This design was run with modified .lib files in place of the original ASAP7 PDK's. Gate delays, capacitances and power were changed (see the excerpt below), so these are not the results of the original ASAP7. The PDK's .lef, .gds and wire RC files are unchanged.

`src/rtl/imem_load_ctrl_if.sv`:
```
// Bundles the CPU fetch, instruction-memory and loader signals of imem_load_ctrl.
// slave: controller view; master: CPU/array/loader environment view.
// No storage; all signals are plain wires.
interface imem_load_ctrl_if #(
    parameter int ADDR_W = 6
);
    logic [31:0]       cpu_addr;
    logic [31:0]       cpu_instr;
    logic              cpu_stall;

    logic [ADDR_W-1:0] mem_addr;
    logic [31:0]       mem_wdata;
    logic              mem_we;
    logic [31:0]       mem_rdata;

    logic              ld_start;
    logic [ADDR_W:0]   ld_count;
    logic              ld_valid;
    logic [31:0]       ld_data;
    logic              ld_ready;
    logic              ld_abort;
    logic              ld_done;
    logic              ld_err;

    modport slave (
        input  cpu_addr, mem_rdata, ld_start, ld_count, ld_valid, ld_data, ld_abort,
        output cpu_instr, cpu_stall, mem_addr, mem_wdata, mem_we, ld_ready, ld_done, ld_err
    );

    modport master (
        output cpu_addr, mem_rdata, ld_start, ld_count, ld_valid, ld_data, ld_abort,
        input  cpu_instr, cpu_stall, mem_addr, mem_wdata, mem_we, ld_ready, ld_done, ld_err
    );
endinterface

```
`src/rtl/imem_load_ctrl.sv`:
```
// Arbitrates the instruction-memory port between CPU fetch and a clear-then-load program loader.
// Latency: fetch is combinational (zero cycles); clear takes DEPTH cycles, one loader word per cycle.
// Backpressure: ld_ready is high only while loading; the CPU is stalled whenever it lacks the port.
module imem_load_ctrl #(
    parameter int          DEPTH    = 64,
    parameter int          ADDR_W   = 6,
    parameter logic [31:0] NOP_WORD = 32'h0000_0000
) (
    input  logic            clk,
    input  logic            rst,
    imem_load_ctrl_if.slave bus
);

    typedef enum logic [1:0] {
        S_CLEAR = 2'd0,
        S_LOAD  = 2'd1,
        S_DONE  = 2'd2,
        S_RUN   = 2'd3
    } state_t;

    localparam logic [ADDR_W-1:0] LAST_ADDR = ADDR_W'(DEPTH - 1);
    localparam logic [ADDR_W-1:0] PTR_ONE   = ADDR_W'(1);
    localparam logic [ADDR_W:0]   CNT_ONE   = (ADDR_W + 1)'(1);
    localparam logic [ADDR_W:0]   CNT_MAX   = (ADDR_W + 1)'(DEPTH);

    state_t            r_state;
    state_t            w_state_nxt;
    logic [ADDR_W-1:0] r_clr_ptr;
    logic [ADDR_W-1:0] w_clr_ptr_nxt;
    logic [ADDR_W-1:0] r_wr_ptr;
    logic [ADDR_W-1:0] w_wr_ptr_nxt;
    logic [ADDR_W:0]   r_cnt;
    logic [ADDR_W:0]   w_cnt_nxt;
    logic              r_load_pend;
    logic              w_load_pend_nxt;
    logic              r_done;
    logic              r_err;
    logic              w_err_evt;
    logic              w_accept;
    logic              w_last_clr;
    logic              w_last_wr;
    logic              w_cnt_legal;
    logic              w_unused_addr_bits;

    assign w_last_clr  = (r_clr_ptr == LAST_ADDR);
    assign w_last_wr   = ({1'b0, r_wr_ptr} == (r_cnt - CNT_ONE));
    assign w_cnt_legal = (bus.ld_count != '0) && (bus.ld_count <= CNT_MAX);

    // Byte offset and high address bits are dropped so fetches wrap over the array.
    assign w_unused_addr_bits = ^{bus.cpu_addr[31:ADDR_W+2], bus.cpu_addr[1:0]};

    always_comb begin
        w_state_nxt     = r_state;
        w_clr_ptr_nxt   = r_clr_ptr;
        w_wr_ptr_nxt    = r_wr_ptr;
        w_cnt_nxt       = r_cnt;
        w_load_pend_nxt = r_load_pend;
        w_err_evt       = 1'b0;
        w_accept        = 1'b0;

        bus.cpu_stall   = 1'b1;
        bus.cpu_instr   = NOP_WORD;
        bus.mem_addr    = r_wr_ptr;
        bus.mem_wdata   = NOP_WORD;
        bus.mem_we      = 1'b0;
        bus.ld_ready    = 1'b0;

        case (r_state)
            S_CLEAR: begin
                bus.mem_we   = 1'b1;
                bus.mem_addr = r_clr_ptr;
                if (bus.ld_abort) begin
                    w_state_nxt     = S_RUN;
                    w_err_evt       = 1'b1;
                    w_load_pend_nxt = 1'b0;
                    w_clr_ptr_nxt   = '0;
                    w_wr_ptr_nxt    = '0;
                end else if (w_last_clr) begin
                    w_state_nxt   = r_load_pend ? S_LOAD : S_RUN;
                    w_clr_ptr_nxt = '0;
                end else begin
                    w_clr_ptr_nxt = r_clr_ptr + PTR_ONE;
                end
            end

            S_LOAD: begin
                bus.ld_ready = 1'b1;
                w_accept     = bus.ld_valid;
                if (w_accept) begin
                    bus.mem_we    = 1'b1;
                    bus.mem_wdata = bus.ld_data;
                    w_wr_ptr_nxt  = r_wr_ptr + PTR_ONE;
                end
                // Abort outranks completion; the word written this cycle still lands.
                if (bus.ld_abort) begin
                    w_state_nxt     = S_RUN;
                    w_err_evt       = 1'b1;
                    w_load_pend_nxt = 1'b0;
                    w_clr_ptr_nxt   = '0;
                    w_wr_ptr_nxt    = '0;
                end else if (w_accept && w_last_wr) begin
                    w_state_nxt = S_DONE;
                end
            end

            S_DONE: begin
                w_load_pend_nxt = 1'b0;
                w_wr_ptr_nxt    = '0;
                w_state_nxt     = S_RUN;
            end

            S_RUN: begin
                bus.cpu_stall = 1'b0;
                bus.mem_addr  = bus.cpu_addr[ADDR_W+1:2];
                bus.cpu_instr = bus.mem_rdata;
                if (bus.ld_start) begin
                    if (w_cnt_legal) begin
                        w_cnt_nxt       = bus.ld_count;
                        w_load_pend_nxt = 1'b1;
                        w_state_nxt     = S_CLEAR;
                    end else begin
                        w_err_evt = 1'b1;
                    end
                end
            end

            default: begin
                w_state_nxt = S_CLEAR;
            end
        endcase
    end

    always_ff @(posedge clk or posedge rst) begin
        if (rst) begin
            r_state     <= S_CLEAR;
            r_clr_ptr   <= '0;
            r_wr_ptr    <= '0;
            r_cnt       <= '0;
            r_load_pend <= 1'b0;
            r_done      <= 1'b0;
            r_err       <= 1'b0;
        end else begin
            r_state     <= w_state_nxt;
            r_clr_ptr   <= w_clr_ptr_nxt;
            r_wr_ptr    <= w_wr_ptr_nxt;
            r_cnt       <= w_cnt_nxt;
            r_load_pend <= w_load_pend_nxt;
            r_done      <= (w_state_nxt == S_DONE);
            r_err       <= w_err_evt;
        end
    end

    assign bus.ld_done = r_done;
    assign bus.ld_err  = r_err;

    a_no_write_in_run: assert property (@(posedge clk) disable iff (rst)
        (r_state == S_RUN) |-> !bus.mem_we);
    a_done_one_cycle: assert property (@(posedge clk) disable iff (rst)
        bus.ld_done |=> !bus.ld_done);
    a_ready_only_in_load: assert property (@(posedge clk) disable iff (rst)
        bus.ld_ready |-> (r_state == S_LOAD));

endmodule

```
`src/flat_wrapper.sv`:
```
// flat-port wrapper written by rule: the top's interface ports become plain ports
module imem_load_ctrl_flat 
#(
    parameter int          DEPTH    = 64,
    parameter int          ADDR_W   = 6,
    parameter logic [31:0] NOP_WORD = 32'h0000_0000
)
  (clk, rst, bus_cpu_addr, bus_mem_rdata, bus_ld_start, bus_ld_count, bus_ld_valid, bus_ld_data, bus_ld_abort, bus_cpu_instr, bus_cpu_stall, bus_mem_addr, bus_mem_wdata, bus_mem_we, bus_ld_ready, bus_ld_done, bus_ld_err);
  imem_load_ctrl_if #(.ADDR_W(ADDR_W)) bus_i ();
  input  logic clk;
  input  logic rst;
  input wire logic [$bits(bus_i.cpu_addr)-1:0] bus_cpu_addr;
  input wire logic [$bits(bus_i.mem_rdata)-1:0] bus_mem_rdata;
  input wire logic [$bits(bus_i.ld_start)-1:0] bus_ld_start;
  input wire logic [$bits(bus_i.ld_count)-1:0] bus_ld_count;
  input wire logic [$bits(bus_i.ld_valid)-1:0] bus_ld_valid;
  input wire logic [$bits(bus_i.ld_data)-1:0] bus_ld_data;
  input wire logic [$bits(bus_i.ld_abort)-1:0] bus_ld_abort;
  output wire logic [$bits(bus_i.cpu_instr)-1:0] bus_cpu_instr;
  output wire logic [$bits(bus_i.cpu_stall)-1:0] bus_cpu_stall;
  output wire logic [$bits(bus_i.mem_addr)-1:0] bus_mem_addr;
  output wire logic [$bits(bus_i.mem_wdata)-1:0] bus_mem_wdata;
  output wire logic [$bits(bus_i.mem_we)-1:0] bus_mem_we;
  output wire logic [$bits(bus_i.ld_ready)-1:0] bus_ld_ready;
  output wire logic [$bits(bus_i.ld_done)-1:0] bus_ld_done;
  output wire logic [$bits(bus_i.ld_err)-1:0] bus_ld_err;
  assign bus_i.cpu_addr = bus_cpu_addr;
  assign bus_i.mem_rdata = bus_mem_rdata;
  assign bus_i.ld_start = bus_ld_start;
  assign bus_i.ld_count = bus_ld_count;
  assign bus_i.ld_valid = bus_ld_valid;
  assign bus_i.ld_data = bus_ld_data;
  assign bus_i.ld_abort = bus_ld_abort;
  assign bus_cpu_instr = bus_i.cpu_instr;
  assign bus_cpu_stall = bus_i.cpu_stall;
  assign bus_mem_addr = bus_i.mem_addr;
  assign bus_mem_wdata = bus_i.mem_wdata;
  assign bus_mem_we = bus_i.mem_we;
  assign bus_ld_ready = bus_i.ld_ready;
  assign bus_ld_done = bus_i.ld_done;
  assign bus_ld_err = bus_i.ld_err;
  imem_load_ctrl #(.DEPTH(DEPTH), .ADDR_W(ADDR_W), .NOP_WORD(NOP_WORD)) u_core (.clk(clk), .rst(rst), .bus(bus_i));
endmodule
```
`config.mk`:
```
export PLATFORM = asap7
export DESIGN_NAME = imem_load_ctrl_flat
export DESIGN_NICKNAME = d
export VERILOG_FILES = /design/src/rtl/imem_load_ctrl_if.sv /design/src/rtl/imem_load_ctrl.sv /design/src/flat_wrapper.sv
export SDC_FILE = /design/constraint.sdc
export NUM_CORES = 1
export LEC_CHECK = 0
export ABC_AREA = 1
export BC_NLDM_LIB_FILES = /design/modified/asap7sc7p5t_AO_RVT_FF_nldm_211120.lib /design/modified/asap7sc7p5t_INVBUF_RVT_FF_nldm_220122.lib /design/modified/asap7sc7p5t_OA_RVT_FF_nldm_211120.lib /design/modified/asap7sc7p5t_SIMPLE_RVT_FF_nldm_211120.lib /design/modified/asap7sc7p5t_SEQ_RVT_FF_nldm_220123.lib
export BUFFER_PORTS_ARGS = -buffer_cell BUFx4_ASAP7_75t_R
export CAP_MARGIN = 5
export CELL_PAD_IN_SITES_DETAIL_PLACEMENT = 1
export CELL_PAD_IN_SITES_GLOBAL_PLACEMENT = 2
export CORE_MARGIN = 2.5
export CORE_UTILIZATION = 23
export CORNER = BC
export DETAILED_ROUTE_END_ITERATION = 10
export PLACE_DENSITY = 0.88
export SYNTH_ARGS = -nofsm -noshare
export SYNTH_HDL_FRONTEND = slang
export SYNTH_SLANG_ARGS = --single-unit
```
`constraint.sdc`:
```
# times in ps, capacitances in fF
create_clock -name clk -period 290 [get_ports clk]
set_clock_uncertainty 10 [all_clocks]
set_input_delay 58 -clock clk [delete_from_list [all_inputs] [get_ports clk]]
set_output_delay 58 -clock clk [all_outputs]
set_load 0.5 [all_outputs]
```
`asap7_excerpts/config.mk`:
```
# From asap7/config.mk (excerpt)
# A value set with ?= is a default, which the design's own settings replace.
export DONT_USE_CELLS          = *x1p*_ASAP7* *xp*_ASAP7*
export DONT_USE_CELLS          += SDF* ICG*
export MIN_ROUTING_LAYER       ?= M2
export MIN_CLK_ROUTING_LAYER   ?= M4
export MAX_ROUTING_LAYER       ?= M7
```
`asap7_excerpts/tech.lef`:
```
# From asap7/lef/asap7_tech_1x_201209.lef (excerpt)
LAYER M2
  TYPE ROUTING ;
  DIRECTION HORIZONTAL ;
  WIDTH 0.018 ;
  PITCH 0.045 0.036 ;
END M2
LAYER M3
  TYPE ROUTING ;
  DIRECTION VERTICAL ;
  PITCH 0.036 ;
  WIDTH 0.018 ;
END M3
LAYER M4
  TYPE ROUTING ;
  DIRECTION HORIZONTAL ;
  PITCH 0.048 ;
  WIDTH 0.024 ;
END M4
LAYER M5
  TYPE ROUTING ;
  DIRECTION VERTICAL ;
  PITCH 0.048 ;
  WIDTH 0.024 ;
END M5
LAYER M6
  TYPE ROUTING ;
  DIRECTION HORIZONTAL ;
  PITCH 0.064 ;
  WIDTH 0.032 ;
END M6
LAYER M7
  TYPE ROUTING ;
  DIRECTION VERTICAL ;
  PITCH 0.064 ;
  WIDTH 0.032 ;
  TYPE ROUTING ;
  DIRECTION VERTICAL ;
END M7
# From asap7/lef/asap7sc7p5t_28_R_1x_220121a.lef (excerpt)
SITE asap7sc7p5t
  CLASS CORE ;
  SIZE 0.054 BY 0.270 ;
END asap7sc7p5t
```
`asap7_excerpts/setRC.tcl`:
```
# From asap7/setRC.tcl (excerpt)
# Resistance in kohm and capacitance in fF, per um of wire. Final timing uses extracted values instead.
set_layer_rc -layer M2 -resistance 4.62311E-02 -capacitance 1.84542E-01
set_layer_rc -layer M3 -resistance 3.63251E-02 -capacitance 1.53955E-01
set_layer_rc -layer M4 -resistance 2.03083E-02 -capacitance 1.89434E-01
set_layer_rc -layer M5 -resistance 1.93005E-02 -capacitance 1.71593E-01
set_layer_rc -layer M6 -resistance 1.18619E-02 -capacitance 1.76146E-01
set_layer_rc -layer M7 -resistance 1.25311E-02 -capacitance 1.47030E-01
set_wire_rc -signal -resistance 3.23151E-02 -capacitance 1.73323E-01
set_wire_rc -clock -resistance 5.13971E-02 -capacitance 1.44549E-01
```
`asap7_excerpts/modified/cells.lib`:
```
/* modified .lib: these are not the original PDK's values */
/* Excerpt of the modified library that the flow read. It holds, for a selection of cell families,
   the type with the most instances after synthesis (run 1). It also covers part of the worst setup
   path after synthesis (run 1). Delay tables are given for some arcs of that path, cut to the rows
   and columns near its slews and loads. Where several tables fit an arc's edges, the slowest sets
   its delay; tables that set no delay on this path are left out. Further tables are examples, with
   their first few index points only. Units and nominal conditions, the same in each file, are given
   once. Other cells, attributes and tables are omitted. */
/* /design/modified/asap7sc7p5t_AO_RVT_FF_nldm_211120.lib (modified) */
library (asap7sc7p5t_AO_RVT_FF_nldm_211120) {
  delay_model : table_lookup;
  capacitive_load_unit (1,ff);
  leakage_power_unit : "1pW";
  time_unit : "1ps";
  voltage_unit : "1V";
  nom_voltage : 0.77;
  lu_table_template (delay_template_7x7_x1) {
    variable_1 : input_net_transition;
    variable_2 : total_output_net_capacitance;
  }
  cell (AO21x1_ASAP7_75t_R) {
    area : 0.08748;
    leakage_power () {
      value : 54.9501;
    }
    pin (Y) {
      direction : output;
      function : "(A1 * A2) + (B)";
      timing () {
        related_pin : "A1";
        timing_sense : positive_unate;
        timing_type : combinational;
        cell_rise (delay_template_7x7_x1) {
          index_1 ("5, 10");
          index_2 ("0.72, 1.44, 2.88");
          values ( \
            "15.0127, 17.7822, 22.7429", \
            "16.0817, 18.8557, 23.8098" \
          );
        }
      }
    }
    pin (A1) {
      direction : input;
      capacitance : 0.514607;
      rise_capacitance : 0.514607;
      fall_capacitance : 0.507626;
    }
    pin (A2) {
      direction : input;
      capacitance : 0.526364;
      rise_capacitance : 0.526364;
      fall_capacitance : 0.526221;
    }
    pin (B) {
      direction : input;
      capacitance : 0.526604;
      rise_capacitance : 0.520259;
      fall_capacitance : 0.526604;
    }
  }
  cell (AO21x2_ASAP7_75t_R) {
    area : 0.10206;
    pin (Y) {
      direction : output;
      function : "(A1 * A2) + (B)";
      timing () {
        related_pin : "B";
        timing_sense : positive_unate;
        timing_type : combinational;
        when : "(!A1 * A2)";
        cell_fall (delay_template_7x7_x1) {
          index_1 ("10, 20, 40, 80");
          index_2 ("2.88, 5.76");
          values ( \
            "26.5931, 31.6265", \
            "29.3164, 34.3387", \
            "34.0471, 39.1275", \
            "41.0537, 46.3574" \
          );
        }
      }
    }
    pin (A1) {
      direction : input;
      capacitance : 0.514297;
      rise_capacitance : 0.514297;
      fall_capacitance : 0.508713;
    }
    pin (A2) {
      direction : input;
      capacitance : 0.527513;
      rise_capacitance : 0.52745;
      fall_capacitance : 0.527513;
    }
    pin (B) {
      direction : input;
      capacitance : 0.527723;
      rise_capacitance : 0.521751;
      fall_capacitance : 0.527723;
    }
  }
}
/* /design/modified/asap7sc7p5t_INVBUF_RVT_FF_nldm_220122.lib (modified) */
library (asap7sc7p5t_INVBUF_RVT_FF_nldm_211120) {
  lu_table_template (delay_template_7x7_x1) {
    variable_1 : input_net_transition;
    variable_2 : total_output_net_capacitance;
  }
  cell (BUFx12f_ASAP7_75t_R) {
    area : 0.26244;
    pin (Y) {
      direction : output;
      function : "A";
      timing () {
        related_pin : "A";
        timing_sense : positive_unate;
        timing_type : combinational;
        cell_rise (delay_template_7x7_x1) {
          index_1 ("20, 40");
          index_2 ("5.76, 11.52, 23.04");
          values ( \
            "17.5139, 19.5971, 23.1776", \
            "21.299, 23.4168, 27.0577" \
          );
        }
      }
    }
    pin (A) {
      direction : input;
      capacitance : 1.92529;
      rise_capacitance : 1.92529;
      fall_capacitance : 1.92171;
    }
  }
  cell (BUFx2_ASAP7_75t_R) {
    area : 0.0729;
    leakage_power () {
      value : 75.6714;
    }
    pin (Y) {
      direction : output;
      function : "A";
    }
    pin (A) {
      direction : input;
      capacitance : 0.427011;
      rise_capacitance : 0.427011;
      fall_capacitance : 0.426762;
    }
  }
  cell (INVx1_ASAP7_75t_R) {
    area : 0.04374;
    leakage_power () {
      value : 19.8959;
    }
    pin (Y) {
      direction : output;
      function : "!A";
    }
    pin (A) {
      direction : input;
      capacitance : 0.64953;
      rise_capacitance : 0.649494;
      fall_capacitance : 0.64953;
    }
  }
  cell (INVx4_ASAP7_75t_R) {
    area : 0.08748;
    pin (Y) {
      direction : output;
      function : "!A";
      timing () {
        related_pin : "A";
        timing_sense : negative_unate;
        timing_type : combinational;
        cell_rise (delay_template_7x7_x1) {
          index_1 ("5, 10");
          index_2 ("2.88, 5.76");
          values ( \
            "4.81814, 6.72193", \
            "6.18185, 8.40217" \
          );
        }
      }
    }
    pin (A) {
      direction : input;
      capacitance : 2.46364;
      rise_capacitance : 2.46364;
      fall_capacitance : 2.46013;
    }
  }
}
/* /design/modified/asap7sc7p5t_OA_RVT_FF_nldm_211120.lib (modified) */
library (asap7sc7p5t_OA_RVT_FF_nldm_211120) {
  lu_table_template (delay_template_7x7_x1) {
    variable_1 : input_net_transition;
    variable_2 : total_output_net_capacitance;
  }
  power_lut_template (power_template_7x7_x1) {
    variable_1 : input_transition_time;
    variable_2 : total_output_net_capacitance;
  }
  cell (OAI21x1_ASAP7_75t_R) {
    area : 0.11664;
    leakage_power () {
      value : 65.9337;
    }
    pin (Y) {
      direction : output;
      function : "(!A1 * !A2) + (!B)";
      timing () {
        related_pin : "A1";
        timing_sense : negative_unate;
        timing_type : combinational;
        cell_rise (delay_template_7x7_x1) {
          index_1 ("5, 10, 20");
          index_2 ("0.72, 1.44, 2.88");
          values ( \
            "7.92906, 9.92164, 13.7769", \
            "9.4947, 11.456, 15.323", \
            "12.1076, 14.5335, 18.6758" \
          );
        }
      }
      internal_power () {
        related_pin : "B";
        when : "(!A1 * A2)";
        rise_power (power_template_7x7_x1) {
          index_1 ("5, 10");
          index_2 ("0.72, 1.44, 2.88");
          values ( \
            "0.668013, 0.68093, 0.698895", \
            "0.652538, 0.660332, 0.676801" \
          );
        }
      }
    }
    pin (A1) {
      direction : input;
      capacitance : 0.929407;
      rise_capacitance : 0.929407;
      fall_capacitance : 0.91869;
    }
    pin (A2) {
      direction : input;
      capacitance : 0.80919;
      rise_capacitance : 0.808207;
      fall_capacitance : 0.80919;
    }
    pin (B) {
      direction : input;
      capacitance : 1.03417;
      rise_capacitance : 1.0337;
      fall_capacitance : 1.03417;
    }
  }
}
/* /design/modified/asap7sc7p5t_SIMPLE_RVT_FF_nldm_211120.lib (modified) */
library (asap7sc7p5t_SIMPLE_RVT_FF_nldm_250407) {
  lu_table_template (delay_template_7x7) {
    variable_1 : input_net_transition;
    variable_2 : total_output_net_capacitance;
  }
  power_lut_template (power_template_7x7) {
    variable_1 : input_transition_time;
    variable_2 : total_output_net_capacitance;
  }
  cell (AND3x1_ASAP7_75t_R) {
    area : 0.08748;
    cell_leakage_power : 34.1756;
    leakage_power () {
      value : 34.1756;
    }
    pin (Y) {
      direction : output;
      function : "(A * B * C)";
      internal_power () {
        related_pin : "C";
        rise_power (power_template_7x7) {
          index_1 ("5, 10, 20");
          index_2 ("0.72, 1.44");
          values ( \
            "0.655446, 0.673246", \
            "0.636119, 0.653727", \
            "0.618187, 0.629706" \
          );
        }
      }
    }
    pin (A) {
      direction : input;
      capacitance : 0.685988;
      rise_capacitance : 0.685043;
      fall_capacitance : 0.685988;
    }
    pin (B) {
      direction : input;
      capacitance : 0.643069;
      rise_capacitance : 0.643069;
      fall_capacitance : 0.63134;
    }
    pin (C) {
      direction : input;
      capacitance : 0.677688;
      rise_capacitance : 0.677688;
      fall_capacitance : 0.665152;
    }
  }
  cell (AND3x4_ASAP7_75t_R) {
    area : 0.20412;
    pin (Y) {
      direction : output;
      function : "(A * B * C)";
      timing () {
        related_pin : "A";
        timing_sense : positive_unate;
        timing_type : combinational;
        cell_rise (delay_template_7x7) {
          index_1 ("5, 10");
          index_2 ("2.88, 5.76");
          values ( \
            "17.7721, 20.5474", \
            "19.0595, 21.8336" \
          );
        }
      }
    }
    pin (A) {
      direction : input;
      capacitance : 1.13952;
      rise_capacitance : 1.13739;
      fall_capacitance : 1.13952;
    }
    pin (B) {
      direction : input;
      capacitance : 1.09275;
      rise_capacitance : 1.09275;
      fall_capacitance : 1.05885;
    }
    pin (C) {
      direction : input;
      capacitance : 1.13;
      rise_capacitance : 1.13;
      fall_capacitance : 1.09494;
    }
  }
  cell (NAND2x1_ASAP7_75t_R) {
    area : 0.08748;
    cell_leakage_power : 39.4323;
    leakage_power () {
      value : 39.4323;
    }
    pin (Y) {
      direction : output;
      function : "(!A) + (!B)";
      timing () {
        related_pin : "A";
        timing_sense : negative_unate;
        timing_type : combinational;
        cell_rise (delay_template_7x7) {
          index_1 ("5, 10");
          index_2 ("0.72, 1.44");
          values ( \
            "12.0202, 15.1237", \
            "14.5607, 17.6827" \
          );
        }
      }
    }
    pin (A) {
      direction : input;
      capacitance : 1.01424;
      rise_capacitance : 1.01424;
      fall_capacitance : 0.982591;
    }
    pin (B) {
      direction : input;
      capacitance : 1.01572;
      rise_capacitance : 1.0142;
      fall_capacitance : 1.01572;
    }
  }
  cell (NOR2x1_ASAP7_75t_R) {
    area : 0.08748;
    cell_leakage_power : 29.3587;
    leakage_power () {
      value : 29.3587;
    }
    pin (Y) {
      direction : output;
      function : "(!A * !B)";
    }
    pin (A) {
      direction : input;
      capacitance : 1.04586;
      rise_capacitance : 1.01064;
      fall_capacitance : 1.04586;
    }
    pin (B) {
      direction : input;
      capacitance : 1.06002;
      rise_capacitance : 1.06002;
      fall_capacitance : 1.05814;
    }
  }
  cell (NOR2x2_ASAP7_75t_R) {
    area : 0.1458;
    pin (Y) {
      direction : output;
      function : "(!A * !B)";
      timing () {
        related_pin : "B";
        timing_sense : negative_unate;
        timing_type : combinational;
        cell_fall (delay_template_7x7) {
          index_1 ("5, 10");
          index_2 ("2.88, 5.76");
          values ( \
            "11.0995, 16.1173", \
            "13.2289, 18.305" \
          );
        }
      }
    }
    pin (A) {
      direction : input;
      capacitance : 2.02398;
      rise_capacitance : 1.95723;
      fall_capacitance : 2.02398;
    }
    pin (B) {
      direction : input;
      capacitance : 2.13752;
      rise_capacitance : 2.13752;
      fall_capacitance : 2.13347;
    }
  }
  cell (OR5x1_ASAP7_75t_R) {
    area : 0.11664;
    cell_leakage_power : 29.6459;
    leakage_power () {
      value : 29.6459;
    }
    pin (Y) {
      direction : output;
      function : "(A) + (B) + (C) + (D) + (E)";
      timing () {
        related_pin : "A";
        timing_sense : positive_unate;
        timing_type : combinational;
        cell_rise (delay_template_7x7) {
          index_1 ("5, 10");
          index_2 ("0.72, 1.44");
          values ( \
            "12.558, 14.8017", \
            "14.1493, 16.3927" \
          );
        }
      }
    }
    pin (A) {
      direction : input;
      capacitance : 0.5333;
      rise_capacitance : 0.5333;
      fall_capacitance : 0.53151;
    }
    pin (B) {
      direction : input;
      capacitance : 0.491129;
      rise_capacitance : 0.480419;
      fall_capacitance : 0.491129;
    }
    pin (C) {
      direction : input;
      capacitance : 0.489246;
      rise_capacitance : 0.478015;
      fall_capacitance : 0.489246;
    }
    pin (D) {
      direction : input;
      capacitance : 0.489627;
      rise_capacitance : 0.477525;
      fall_capacitance : 0.489627;
    }
    pin (E) {
      direction : input;
      capacitance : 0.52795;
      rise_capacitance : 0.515077;
      fall_capacitance : 0.52795;
    }
  }
  cell (TIEHIx1_ASAP7_75t_R) {
    area : 0.04374;
    cell_leakage_power : 0.56215;
    leakage_power () {
      value : 0.56215;
    }
    pin (H) {
      direction : output;
      function : "1";
    }
  }
  cell (XOR2x2_ASAP7_75t_R) {
    area : 0.16038;
    cell_leakage_power : 105.672;
    leakage_power () {
      value : 105.672;
    }
    pin (Y) {
      direction : output;
      function : "(A * !B) + (!A * B)";
      timing () {
        related_pin : "A";
        timing_sense : non_unate;
        timing_type : combinational;
        cell_rise (delay_template_7x7) {
          index_1 ("5, 10");
          index_2 ("1.44, 2.88");
          values ( \
            "25.818, 28.7075", \
            "27.458, 30.3521" \
          );
        }
      }
    }
    pin (A) {
      direction : input;
      capacitance : 0.806619;
      rise_capacitance : 0.744162;
      fall_capacitance : 0.806619;
    }
    pin (B) {
      direction : input;
      capacitance : 0.876209;
      rise_capacitance : 0.876209;
      fall_capacitance : 0.870912;
    }
  }
}
/* /design/modified/asap7sc7p5t_SEQ_RVT_FF_nldm_220123.lib (modified) */
library (asap7sc7p5t_SEQ_RVT_FF_nldm_220123) {
  lu_table_template (delay_template_7x7) {
    variable_1 : input_net_transition;
    variable_2 : total_output_net_capacitance;
  }
  power_lut_template (passive_power_template_7x1) {
    variable_1 : input_transition_time;
  }
  cell (DFFASRHQNx1_ASAP7_75t_R) {
    area : 0.37908;
    leakage_power () {
      value : 110.589;
    }
    pin (QN) {
      direction : output;
      function : "IQN";
      timing () {
        related_pin : "CLK";
        timing_sense : non_unate;
        timing_type : rising_edge;
        cell_rise (delay_template_7x7) {
          index_1 ("5, 10, 20");
          index_2 ("1.44, 2.88");
          values ( \
            "61.928, 70.8473", \
            "64.2615, 73.1851", \
            "68.4051, 77.3279" \
          );
        }
      }
    }
    pin (CLK) {
      direction : input;
      capacitance : 0.477994;
      rise_capacitance : 0.477994;
      fall_capacitance : 0.47781;
      internal_power () {
        when : "(!D * !RESETN * !SETN * !QN)";
        rise_power (passive_power_template_7x1) {
          index_1 ("5, 10, 20");
          values ( \
            "0.50844, 0.501083, 0.493957" \
          );
        }
      }
    }
    pin (D) {
      direction : input;
      capacitance : 0.592258;
      rise_capacitance : 0.592258;
      fall_capacitance : 0.589485;
    }
    pin (RESETN) {
      direction : input;
      capacitance : 0.762764;
      rise_capacitance : 0.762764;
      fall_capacitance : 0.760288;
    }
    pin (SETN) {
      direction : input;
      capacitance : 1.10624;
      rise_capacitance : 1.104;
      fall_capacitance : 1.10624;
    }
    ff (IQN,IQNN) {
      clear : "!SETN";
      clocked_on : "CLK";
      next_state : "!D";
      preset : "!RESETN";
    }
  }
}
```
(results with the modified .lib)
Word level (Yosys, flattened, before mapping). Cells that the tools add are included.

Flip-flop bits (word level): 24. Output and inout bits: 75. Logic and storage cells: 65. Input port bits: 108.

Reduce and logical (&&, ||, !) cells: 11. $add $sub $neg: 3. Eq/ne operators: 12. Multiplexer cells: 31. $lt $le $gt $ge: 1.

Operator list (count): $mux 32 (3); $mux 6 (5); $pmux 6 s2 (2); $pmux 6 s3 (1); $mux 2 (7); $add 6x1->6 const B (2); $mux 1 (9); $reduce_and 3->1 (3); $pmux 2 s4 (1); $eq 6x7->1 (1); $le 7x7->1 const B (1); $reduce_bool 7->1 (1); $sub 7x1->7 const B (1); $eq 2x2->1 const B (3); $eq 6x6->1 const B (1); $ne 2x2->1 const B (3); $ne 2x1->1 const B (2); $pmux 1 s2 (2); $ne 3x3->1 const B (1); $pmux 1 s3 (1); $reduce_bool 3->1 (1); $eq 2x1->1 const B (1); $logic_and 1x1->1 (2); $logic_not 2->1 (1); other kinds (3) (3).

Longest topological paths before layout. Gate-level depths: netlist (run 1).

Depth in word-level cells: 7. Gate-level depth with buffers: 10. Depth with buffers taken out: 9.

Worst setup path after synthesis (run 1). OpenSTA, ideal clock, no wires.

Path kind: reg-to-reg. From: register u_core.r_state[1]. To: register u_core.r_wr_ptr[3]. Data required time: 257.5 ps. Path slack: 50.1 ps. Data arrival time: 207.3 ps. Cell stages (with the launch flop): 9. Library setup time: 22.5 ps. Path buffers: 1. Clock period less this slack: 239.9 ps. Cells stage by stage: DFFASRHQNx1 BUFx12f NOR2x2 AO21x2 AND2x4 INVx4 AND3x4 AO21x1 AND3x2.

Word-level cells in the longest chain between the ends: 3. Elaborated cells between the ends (all ways): 8. Classes of those cells: eq/ne (4); mux (1); reduce/logical (3).

RTL lines: start: declaration (RTL line imem_load_ctrl.sv:26) `state_t r_state;`; start signal: assignment (RTL line imem_load_ctrl.sv:143) `r_state <= w_state_nxt;`; $eq 2x1->1 (tied with other cells) (RTL line imem_load_ctrl.sv:68) `case (r_state)`; $ne 3x3->1 (no source line) (tied with other cells); $reduce_and 3->1 (no source line); end signal: assignment (RTL line imem_load_ctrl.sv:145) `r_wr_ptr <= w_wr_ptr_nxt;`; end: declaration (RTL line imem_load_ctrl.sv:30) `logic [ADDR_W-1:0] r_wr_ptr;`.

Parallel ways exist; a longest one is shown, timed or not. A chain may end at the register's enable or synchronous reset.

Worst setup path in the final report (run 1).
From: register u_core.r_state[0]. To: output bus_mem_addr[0].

Word-level cells in the longest chain between the ends: 2. Elaborated cells between the ends (all ways): 3. Classes of those cells: eq/ne (1); mux (1); reduce/logical (1).

RTL lines: $eq 2x2->1 or $logic_not 2->1 (tied branches) (RTL line imem_load_ctrl.sv:68); $pmux 6 s2 (*) (RTL line imem_load_ctrl.sv:68); end: declaration (RTL line flat_wrapper.sv:21) `output wire logic [$bits(bus_i.mem_addr)-1:0] bus_mem_addr;`.

Mark *: on every way between the ends. The rest lies on a longest branch, timed or not.

Use of the excerpt's cells after synthesis (run 1).
Instances and area: AND3x1 (count 51, area 4.461 µm²); INVx1 (count 39, area 1.706 µm²); DFFASRHQNx1 (count 24, area 9.098 µm²); AO21x1 (count 18, area 1.575 µm²); OAI21x1 (count 16, area 1.866 µm²); NOR2x1 (count 11, area 0.962 µm²); BUFx2 (count 10, area 0.729 µm²); NAND2x1 (count 4, area 0.350 µm²); XOR2x2 (count 3, area 0.481 µm²); BUFx12f (count 1, area 0.262 µm²); AND3x4 (count 1, area 0.204 µm²); NOR2x2 (count 1, area 0.146 µm²); OR5x1 (count 1, area 0.117 µm²); AO21x2 (count 1, area 0.102 µm²); INVx4 (count 1, area 0.087 µm²); TIEHIx1 (count 1, area 0.044 µm²); types not in the excerpt (14) (count 87, area 8.850 µm²); total (count 270, area 31.041 µm²).

Worst setup path after synthesis (run 1), arc by arc. OpenSTA, ideal clock, no wires.

Path kind: reg-to-reg. Launch clock arrival: 0.0 ps.

Arc by arc: DFFASRHQNx1 (timing arc CLK -> QN, edges rise -> rise, slew at the input 0.0 ps, fanout 1, load capacitance 1.93 fF, cell delay 62.6 ps); BUFx12f (timing arc A -> Y, edges rise -> rise, slew at the input 32.8 ps, fanout 10, load capacitance 7.78 fF, cell delay 20.7 ps); NOR2x2 (timing arc B -> Y, edges rise -> fall, slew at the input 9.9 ps, fanout 9, load capacitance 4.49 fF, cell delay 16.0 ps); AO21x2 (timing arc B -> Y, edges fall -> fall, slew at the input 22.9 ps, fanout 6, load capacitance 4.30 fF, cell delay 32.5 ps); AND2x4 (timing arc A -> Y, edges fall -> fall, slew at the input 18.5 ps, fanout 4, load capacitance 4.00 fF, cell delay 18.5 ps); INVx4 (timing arc A -> Y, edges fall -> rise, slew at the input 8.1 ps, fanout 5, load capacitance 3.51 fF, cell delay 6.1 ps); AND3x4 (timing arc A -> Y, edges rise -> rise, slew at the input 7.4 ps, fanout 3, load capacitance 1.62 fF, cell delay 17.2 ps); AO21x1 (timing arc A1 -> Y, edges rise -> rise, slew at the input 8.3 ps, fanout 1, load capacitance 0.69 fF, cell delay 15.6 ps); AND3x2 (timing arc A -> Y, edges rise -> rise, slew at the input 9.9 ps, fanout 1, load capacitance 0.59 fF, cell delay 18.2 ps).

Data arrival time: 207.3 ps. Data required time: 257.5 ps. Path slack: 50.1 ps.

(results with the modified .lib)
==> metrics.txt, run 1 <==
CP delay by family, top flip-flops; sequential area share after synthesis 0.293; outcome finished, violations left; dpl ws 26.9 ps; fin worst setup slack -7.17 ps; DR pass1 iterations 2; fmax 3370 MHz; hold buffers post-CTS 0; hold path depth 2; Vias/cell roughly 5.8; most common cell after layout, fill and taps aside BUFx4; Std-Cell Rows between 40 and 50; Avg Inst Size Synth roughly 0.11 um^2; worst reg2reg path startpoint u_core.r_state[0]; CP cell instances BUFx3, NOR2x2, NOR2x2, AO221x1, BUFx4f; n_diodes 0; DR iter-0 viols 96; Syn Inst Count between 200 and 300; failing checks setup timing; R2R Setup Slk roughly 18 ps; die area 276 um^2; Slew headroom 0.547; Buffers on Ports between 150 and 200; endpoints failing setup 5; yosys warns 1; Top FF cell, synth DFFASRHQNx1; grt ovf 0; R2R depth 9; CP Data Required Time between 200 and 250 ps; largest net degree at the start of global routing 38; GRT Total Usage 0.0539; hpwl dp between 1000 and 1500 um; worst-path fanout max 6; Tot Pwr roughly 1.5 mW; Hold Startpoint bus_ld_count[3]; pwr dens ~28000 mW/mm^2; commonest non-fill, non-tap cells in the layout 123 x BUFx4, 50 x AND3x1, 48 x AND2x2, 38 x INVx1, 38 x BUFx4f; CP bufs+invs 2; Die Width about 17 um; Sink Count 24; final core utilization 0.403; I/O pin count approximately 180; CTS Buf Count 3; Min Hold Slack about 14 ps; Critical Path Sink Type primary output; Yosys top cell by area DFFASRHQNx1; Synth async-reset ratio 1.00; synthesized cell area between 30 and 40 um^2; register bit total from synthesis 24; fin crit share 1.02; gpl congestion 0.552; DR vias approximately 3100; Initial Utilization 0.237; core area around 130 um^2; wirelength, routed approximately 1300 um; vias in the first global route around 3000; final hold vios 0; final design area excluding fillers roughly 53 um^2; Setup CP Type reg2out; HP Class in2reg; CTS root buf BUFx4; Worst setup SP type register; fillers 863; global-route wire length before repair between 1500 and 2000 um; CP peak stage delay 70 ps; r2r endpoint u_core.r_wr_ptr[3]; fin crit period approximately 300 ps; Worst-Margin Slew ~140 ps; post-route ant nets 0; Layout area overhead 70.1%; LEAKAGE 25.1 nW; final slew viol count 0; CTS tree built; Slowest-stage cell, CP DFFASRHQNx1; hold endpoint u_core.r_cnt[3]; Worst EP arrival around 230 ps; CTS max path bufs 2; top cells by area in the synthesized netlist DFFASRHQNx1 29%, AND3x1 14%, AND2x2 14%; share of cells above drive strength 1 0.551; top cell type's share of synthesized area 0.293; Vert. Die Dim ~17 um; count of unique library cells instantiated by Yosys 30; per-cell routed wire length about 2.4 um; worst skew pair latency 46 ps; DR DRC count 0; VDD IR max roughly 5100 uV; unrepaired setup endpoints after global routing yes; instance area after placement 49.5 um^2; cell mode on critical path NOR2x2; Clock transition at path regs about 24 ps; fin nets around 560; Max Cap Viol 0; H-tree depth 1
## worst reg2reg max path, stage delays in order (launching register included)
cell	delay (ps)
DFFASRHQNx1	69
BUFx3	23
NOR2x2	19
BUFx3	22
AO21x2	32
AND2x4	21
INVx4	7
AND3x4	19
AO21x1	16
AND3x2	18
## through the flow
stage / TNS, ps / std cells
floorplan: 0 / 293
global placement: 0 / 525
detailed placement: 0 / 525
CTS: -19.1 / 534
global route: -95.2 / 538
finish: -18.6 / 538
## registers in the layout, indices dropped and copies added, names as in the netlist
signal              cells
u_core.r_wr_ptr         6
u_core.bus.ld_done      1
u_core.bus.ld_err       1
u_core.r_load_pend      1
u_core.r_cnt            7
u_core.r_state          2
u_core.r_clr_ptr        6
## synthesized netlist by cell type, types with 2 or more instances
master and number:
AOI21x1 7, AND3x1 51, DFFASRHQNx1 24, XOR2x1 2, AO221x1 2, AND3x2 2, OA21x2 10, XOR2x2 3
AND4x1 3, AND2x2 49, NAND2x1 4, BUFx2 10, NOR2x1 11, AO21x1 18, BUFx6f 3, OAI21x1 16
AO22x1 4, INVx1 39
## power breakdown
part	internal, mW	switching [mW]	leakage (nW)	total (mW)
logic	0.741	0.322	23.1	1.06
registers	0.233	0.0352	1.52	0.268
clock network	0.0848	0.0398	0.482	0.125
## cell families after synthesis
group                     synth area share
AOI/OAI and AO/OA                    0.204
xor gates and xnor gates            0.0268
buffers and inverters                0.110
DFF                                  0.293
other                              0.00141
and+or+nand+nor                      0.364
## worst max-delay path by stage
stage                 startpoint                 end  slack [ps]  depth (start not counted)
3_3_place_gp   u_core.r_state[0]     bus_mem_addr[1]          28                          5
2_1_floorplan  u_core.r_state[1]  u_core.r_wr_ptr[3]          50                          8
6_report       u_core.r_state[0]     bus_mem_addr[0]          -7                          5
4_1_cts        u_core.r_state[0]     bus_mem_addr[0]          -9                          5
5_1_grt        u_core.r_state[0]     bus_mem_addr[0]         -16                          5
3_5_place_dp   u_core.r_state[0]     bus_mem_addr[0]          27                          5
## final cells by class
class                   count  area (um^2)  share of cell area
multi-input cells         189         18.7               0.354
flip-flops and latches     24         9.10               0.172
clock buffers               4        0.627              0.0119
tie cells                  24         1.05              0.0199
repair buffers            173         19.0               0.361
inverters                  40         1.82              0.0345
well taps                  84         2.45              0.0464
## per-layer routing
metal | global-route usage | vias to the layer above | routed length, um
M5 | 0.0223 | 8 | 81
M2 | 0.112 | 1631 | 520
M4 | 0.0469 | 64 | 194
M1 | - | 1226 | -
M3 | 0.0875 | 190 | 500
M7 | 0 | - | 0
M6 | 0 | 0 | 0
## repair_timing
action	4_1_cts	5_1_grt
setup buffers	3	1
resized for setup	21	46
endpoints found under the setup margin	61	72
gates cloned	2	3
pin swaps	3	2
Power figures use the tool's default switching activity.
==> run 2: changes to the inputs <==
--- a/config.mk
+++ b/config.mk
@@ -14,8 +14,10 @@
 export CORE_MARGIN = 2.5
 export CORE_UTILIZATION = 23
 export CORNER = BC
+export CTS_CLUSTER_DIAMETER = 50
 export DETAILED_ROUTE_END_ITERATION = 10
 export PLACE_DENSITY = 0.88
+export SETUP_SLACK_MARGIN = 2.0
 export SYNTH_ARGS = -nofsm -noshare
 export SYNTH_HDL_FRONTEND = slang
 export SYNTH_SLANG_ARGS = --single-unit
(results with the modified .lib)
==> run 2 against run 1 <==
The flow still finishes with violations (setup timing). Register-to-register slack barely moved. Sequential share of layout area shrank 0.25 points. Power grew 2.1%. Largest cell class unchanged. Clock power is essentially flat. Die area did not move. Critical path type unchanged. Combinational power about the same. Fmax shrank 0.43%. Design area is 1.5% higher. Final cell count is 0.37% higher.
==> metrics.txt, run 2 (same netlist as run 1, synthesis figures left out) <==
outcome finished, violations left; failing checks setup timing; DR iter-0 viols 95 (-1.0%); worst skew pair latency 46 ps (about the same); final core utilization 0.409 (+0.00601); die area 276 um^2 (unchanged); HP Class in2reg; Vias/cell 5.77 (-0.53%); fillers 870 (+0.81%); Slew headroom 0.549 (+0.00136); per-cell routed wire length 2.45 um (+1.5%); Tot Pwr 1.49 mW (+2.1%); hold buffers post-CTS 0 (unchanged); unrepaired setup endpoints after global routing yes; Clk pwr share 0.084 (-0.002); routed wl M4 196 um (+1.0%); DR vias 3114 (-0.16%); LEAKAGE 26.1 nW (+3.9%); commonest non-fill, non-tap cells in the layout 121 x BUFx4, 50 x AND3x1, 46 x AND2x2, 38 x INVx1, 30 x BUFx4f; fin crit share 1.03 (+0.00443); Layout area overhead 72.6%; CTS Buf Count 3 (unchanged); M3 WL post-DR 513 um (+2.6%); largest registers u_core.r_cnt x7, u_core.r_clr_ptr x6, u_core.r_wr_ptr x6; DR DRC count 0 (unchanged); largest net degree at the start of global routing 38 (unchanged); share of cells above drive strength 1 0.553 (+0.00197); Clock transition at path regs 24 ps (about the same); P_int 1.08 mW (+2.3%); fin nets 565 (+0.36%); sequential share of power 0.180 (-0.004); Worst-Margin Slew 144 ps (-0.437 ps); Die Width 16.6 um (unchanged); Std-Cell Rows 42 (unchanged); Sink Count 24 (unchanged); most common cell after layout, fill and taps aside BUFx4; GRT Total Usage 0.0539 (about the same); final slew viol count 0 (unchanged); wirelength, routed 1320 um (+1.9%); Worst setup SP type register; global-route wire length before repair 1860 um (-0.16%); Initial Utilization 0.237 (unchanged); Setup CP Type reg2out; endpoints failing setup 20 (+15); footprint of the multi-input gates 18.8 um^2 (+0.62%); worst-path fanout max 6 (unchanged); Max Cap Viol 0 (unchanged); CTS max path bufs 2 (unchanged); fmax 3350 MHz (-0.43%); hpwl dp 1100 um (unchanged); core area 131 um^2 (unchanged); grt ovf 0 (unchanged); dpl ws 26.9 ps (unchanged); Storage cell area 9.10 um^2 (unchanged); post-route ant nets 0 (unchanged); Worst EP arrival 230 ps (about the same); Buffers on Ports 156 (unchanged); VDD IR max 5190 uV (+0.99%); vias in the first global route 3000 (+0.17%); register name with the most flops u_core.r_cnt; final hold vios 0 (unchanged); Sw Ratio 0.271 (-0.00173); pwr dens 27800 mW/mm^2 (+0.60%); Min Hold Slack 13.9 ps (+0.00500 ps); CTS root buf BUFx4; fin worst setup slack -8.46 ps (-1.29 ps); Critical Path Sink Type primary output; H-tree depth 1 (unchanged); Largest register FFs 7 (unchanged); fin crit period 298 ps (+1.29 ps); DRT M2 WL 530 um (+1.9%); DR pass1 iterations 2 (unchanged); gpl congestion 0.552 (unchanged); CP Data Required Time 222 ps (about the same); n_diodes 0 (unchanged); CTS tree built; Vert. Die Dim 16.6 um (unchanged); net switching power 0.403 mW (+1.5%); I/O pin count 183 (unchanged); Comb pwr share 0.736 (+0.006)
[run 2: cell count changes in the layout (fill, tap and decap cells not counted), sizes merged]
cell	delta
BUF	+2
[run 2: timing repair]
action | CTS | global route
pin swaps | 3 | 2
endpoints found under the setup margin | 61 | 70
setup buffers | 3 | 3
gates resized for setup | 24 | 59
cloned | 2 | 3
[run 2: cell type report]
cell class              instances  area share
clock buffers                   4      0.0117
inverters                      40      0.0340
multi-input cells             189       0.351
flip-flops and latches         24       0.170
well taps                      84      0.0457
tie cells                      24      0.0196
repair buffers                175       0.368
[run 2: path summary, 6_finish.rpt]
kind / from / to / slack [ps] / depth (start not counted)
max in group asynchronous: rst / u_core.r_clr_ptr[1] / 215 / 2
worst max-delay path: u_core.r_state[0] / bus_mem_addr[0] / -8 / 5
worst min-delay path: bus_ld_count[3] / u_core.r_cnt[3] / 14 / 2
min in group asynchronous: rst / u_core.r_cnt[5] / 25 / 2
worst min register to register: u_core.r_load_pend / u_core.r_load_pend / 46 / 1
worst max register to register: u_core.r_state[0] / u_core.r_wr_ptr[3] / 18 / 9
[run 2: routing by layer]
layer  vias up  GRT usage
M5          10     0.0223
M4          66     0.0469
M2        1612      0.111
M7           -          0
M6           0          0
M3         196     0.0876
M1        1230          -
[run 2: per-stage QoR]
stage / instances / cell area, um^2 / setup TNS, ps
detailed placement: 525 / 49.5 / 0
CTS: 534 / 51.4 / -19.1
global placement: 525 / 49.5 / 0
global route: 540 / 53.6 / -225
floorplan: 293 / 32.0 / 0
finish: 540 / 53.6 / -43.3
[run 2: power by group through the flow]
stage | logic, mW | registers, mW | clock network (mW)
finish | 1.09 | 0.268 | 0.125
CTS | 1.02 | 0.269 | 0.127
floorplan | 0.618 | 0.263 | 0
detailed placement | 0.948 | 0.274 | 0
global placement | 0.940 | 0.273 | 0
global route | 1.13 | 0.272 | 0.131
[run 2: critical path, cell delays in order (launching register included)]
cell and delay (ps):
DFFASRHQNx1 70, BUFx3 24, NOR2x2 19, NOR2x2 21
AO221x1 34, BUFx4f 17
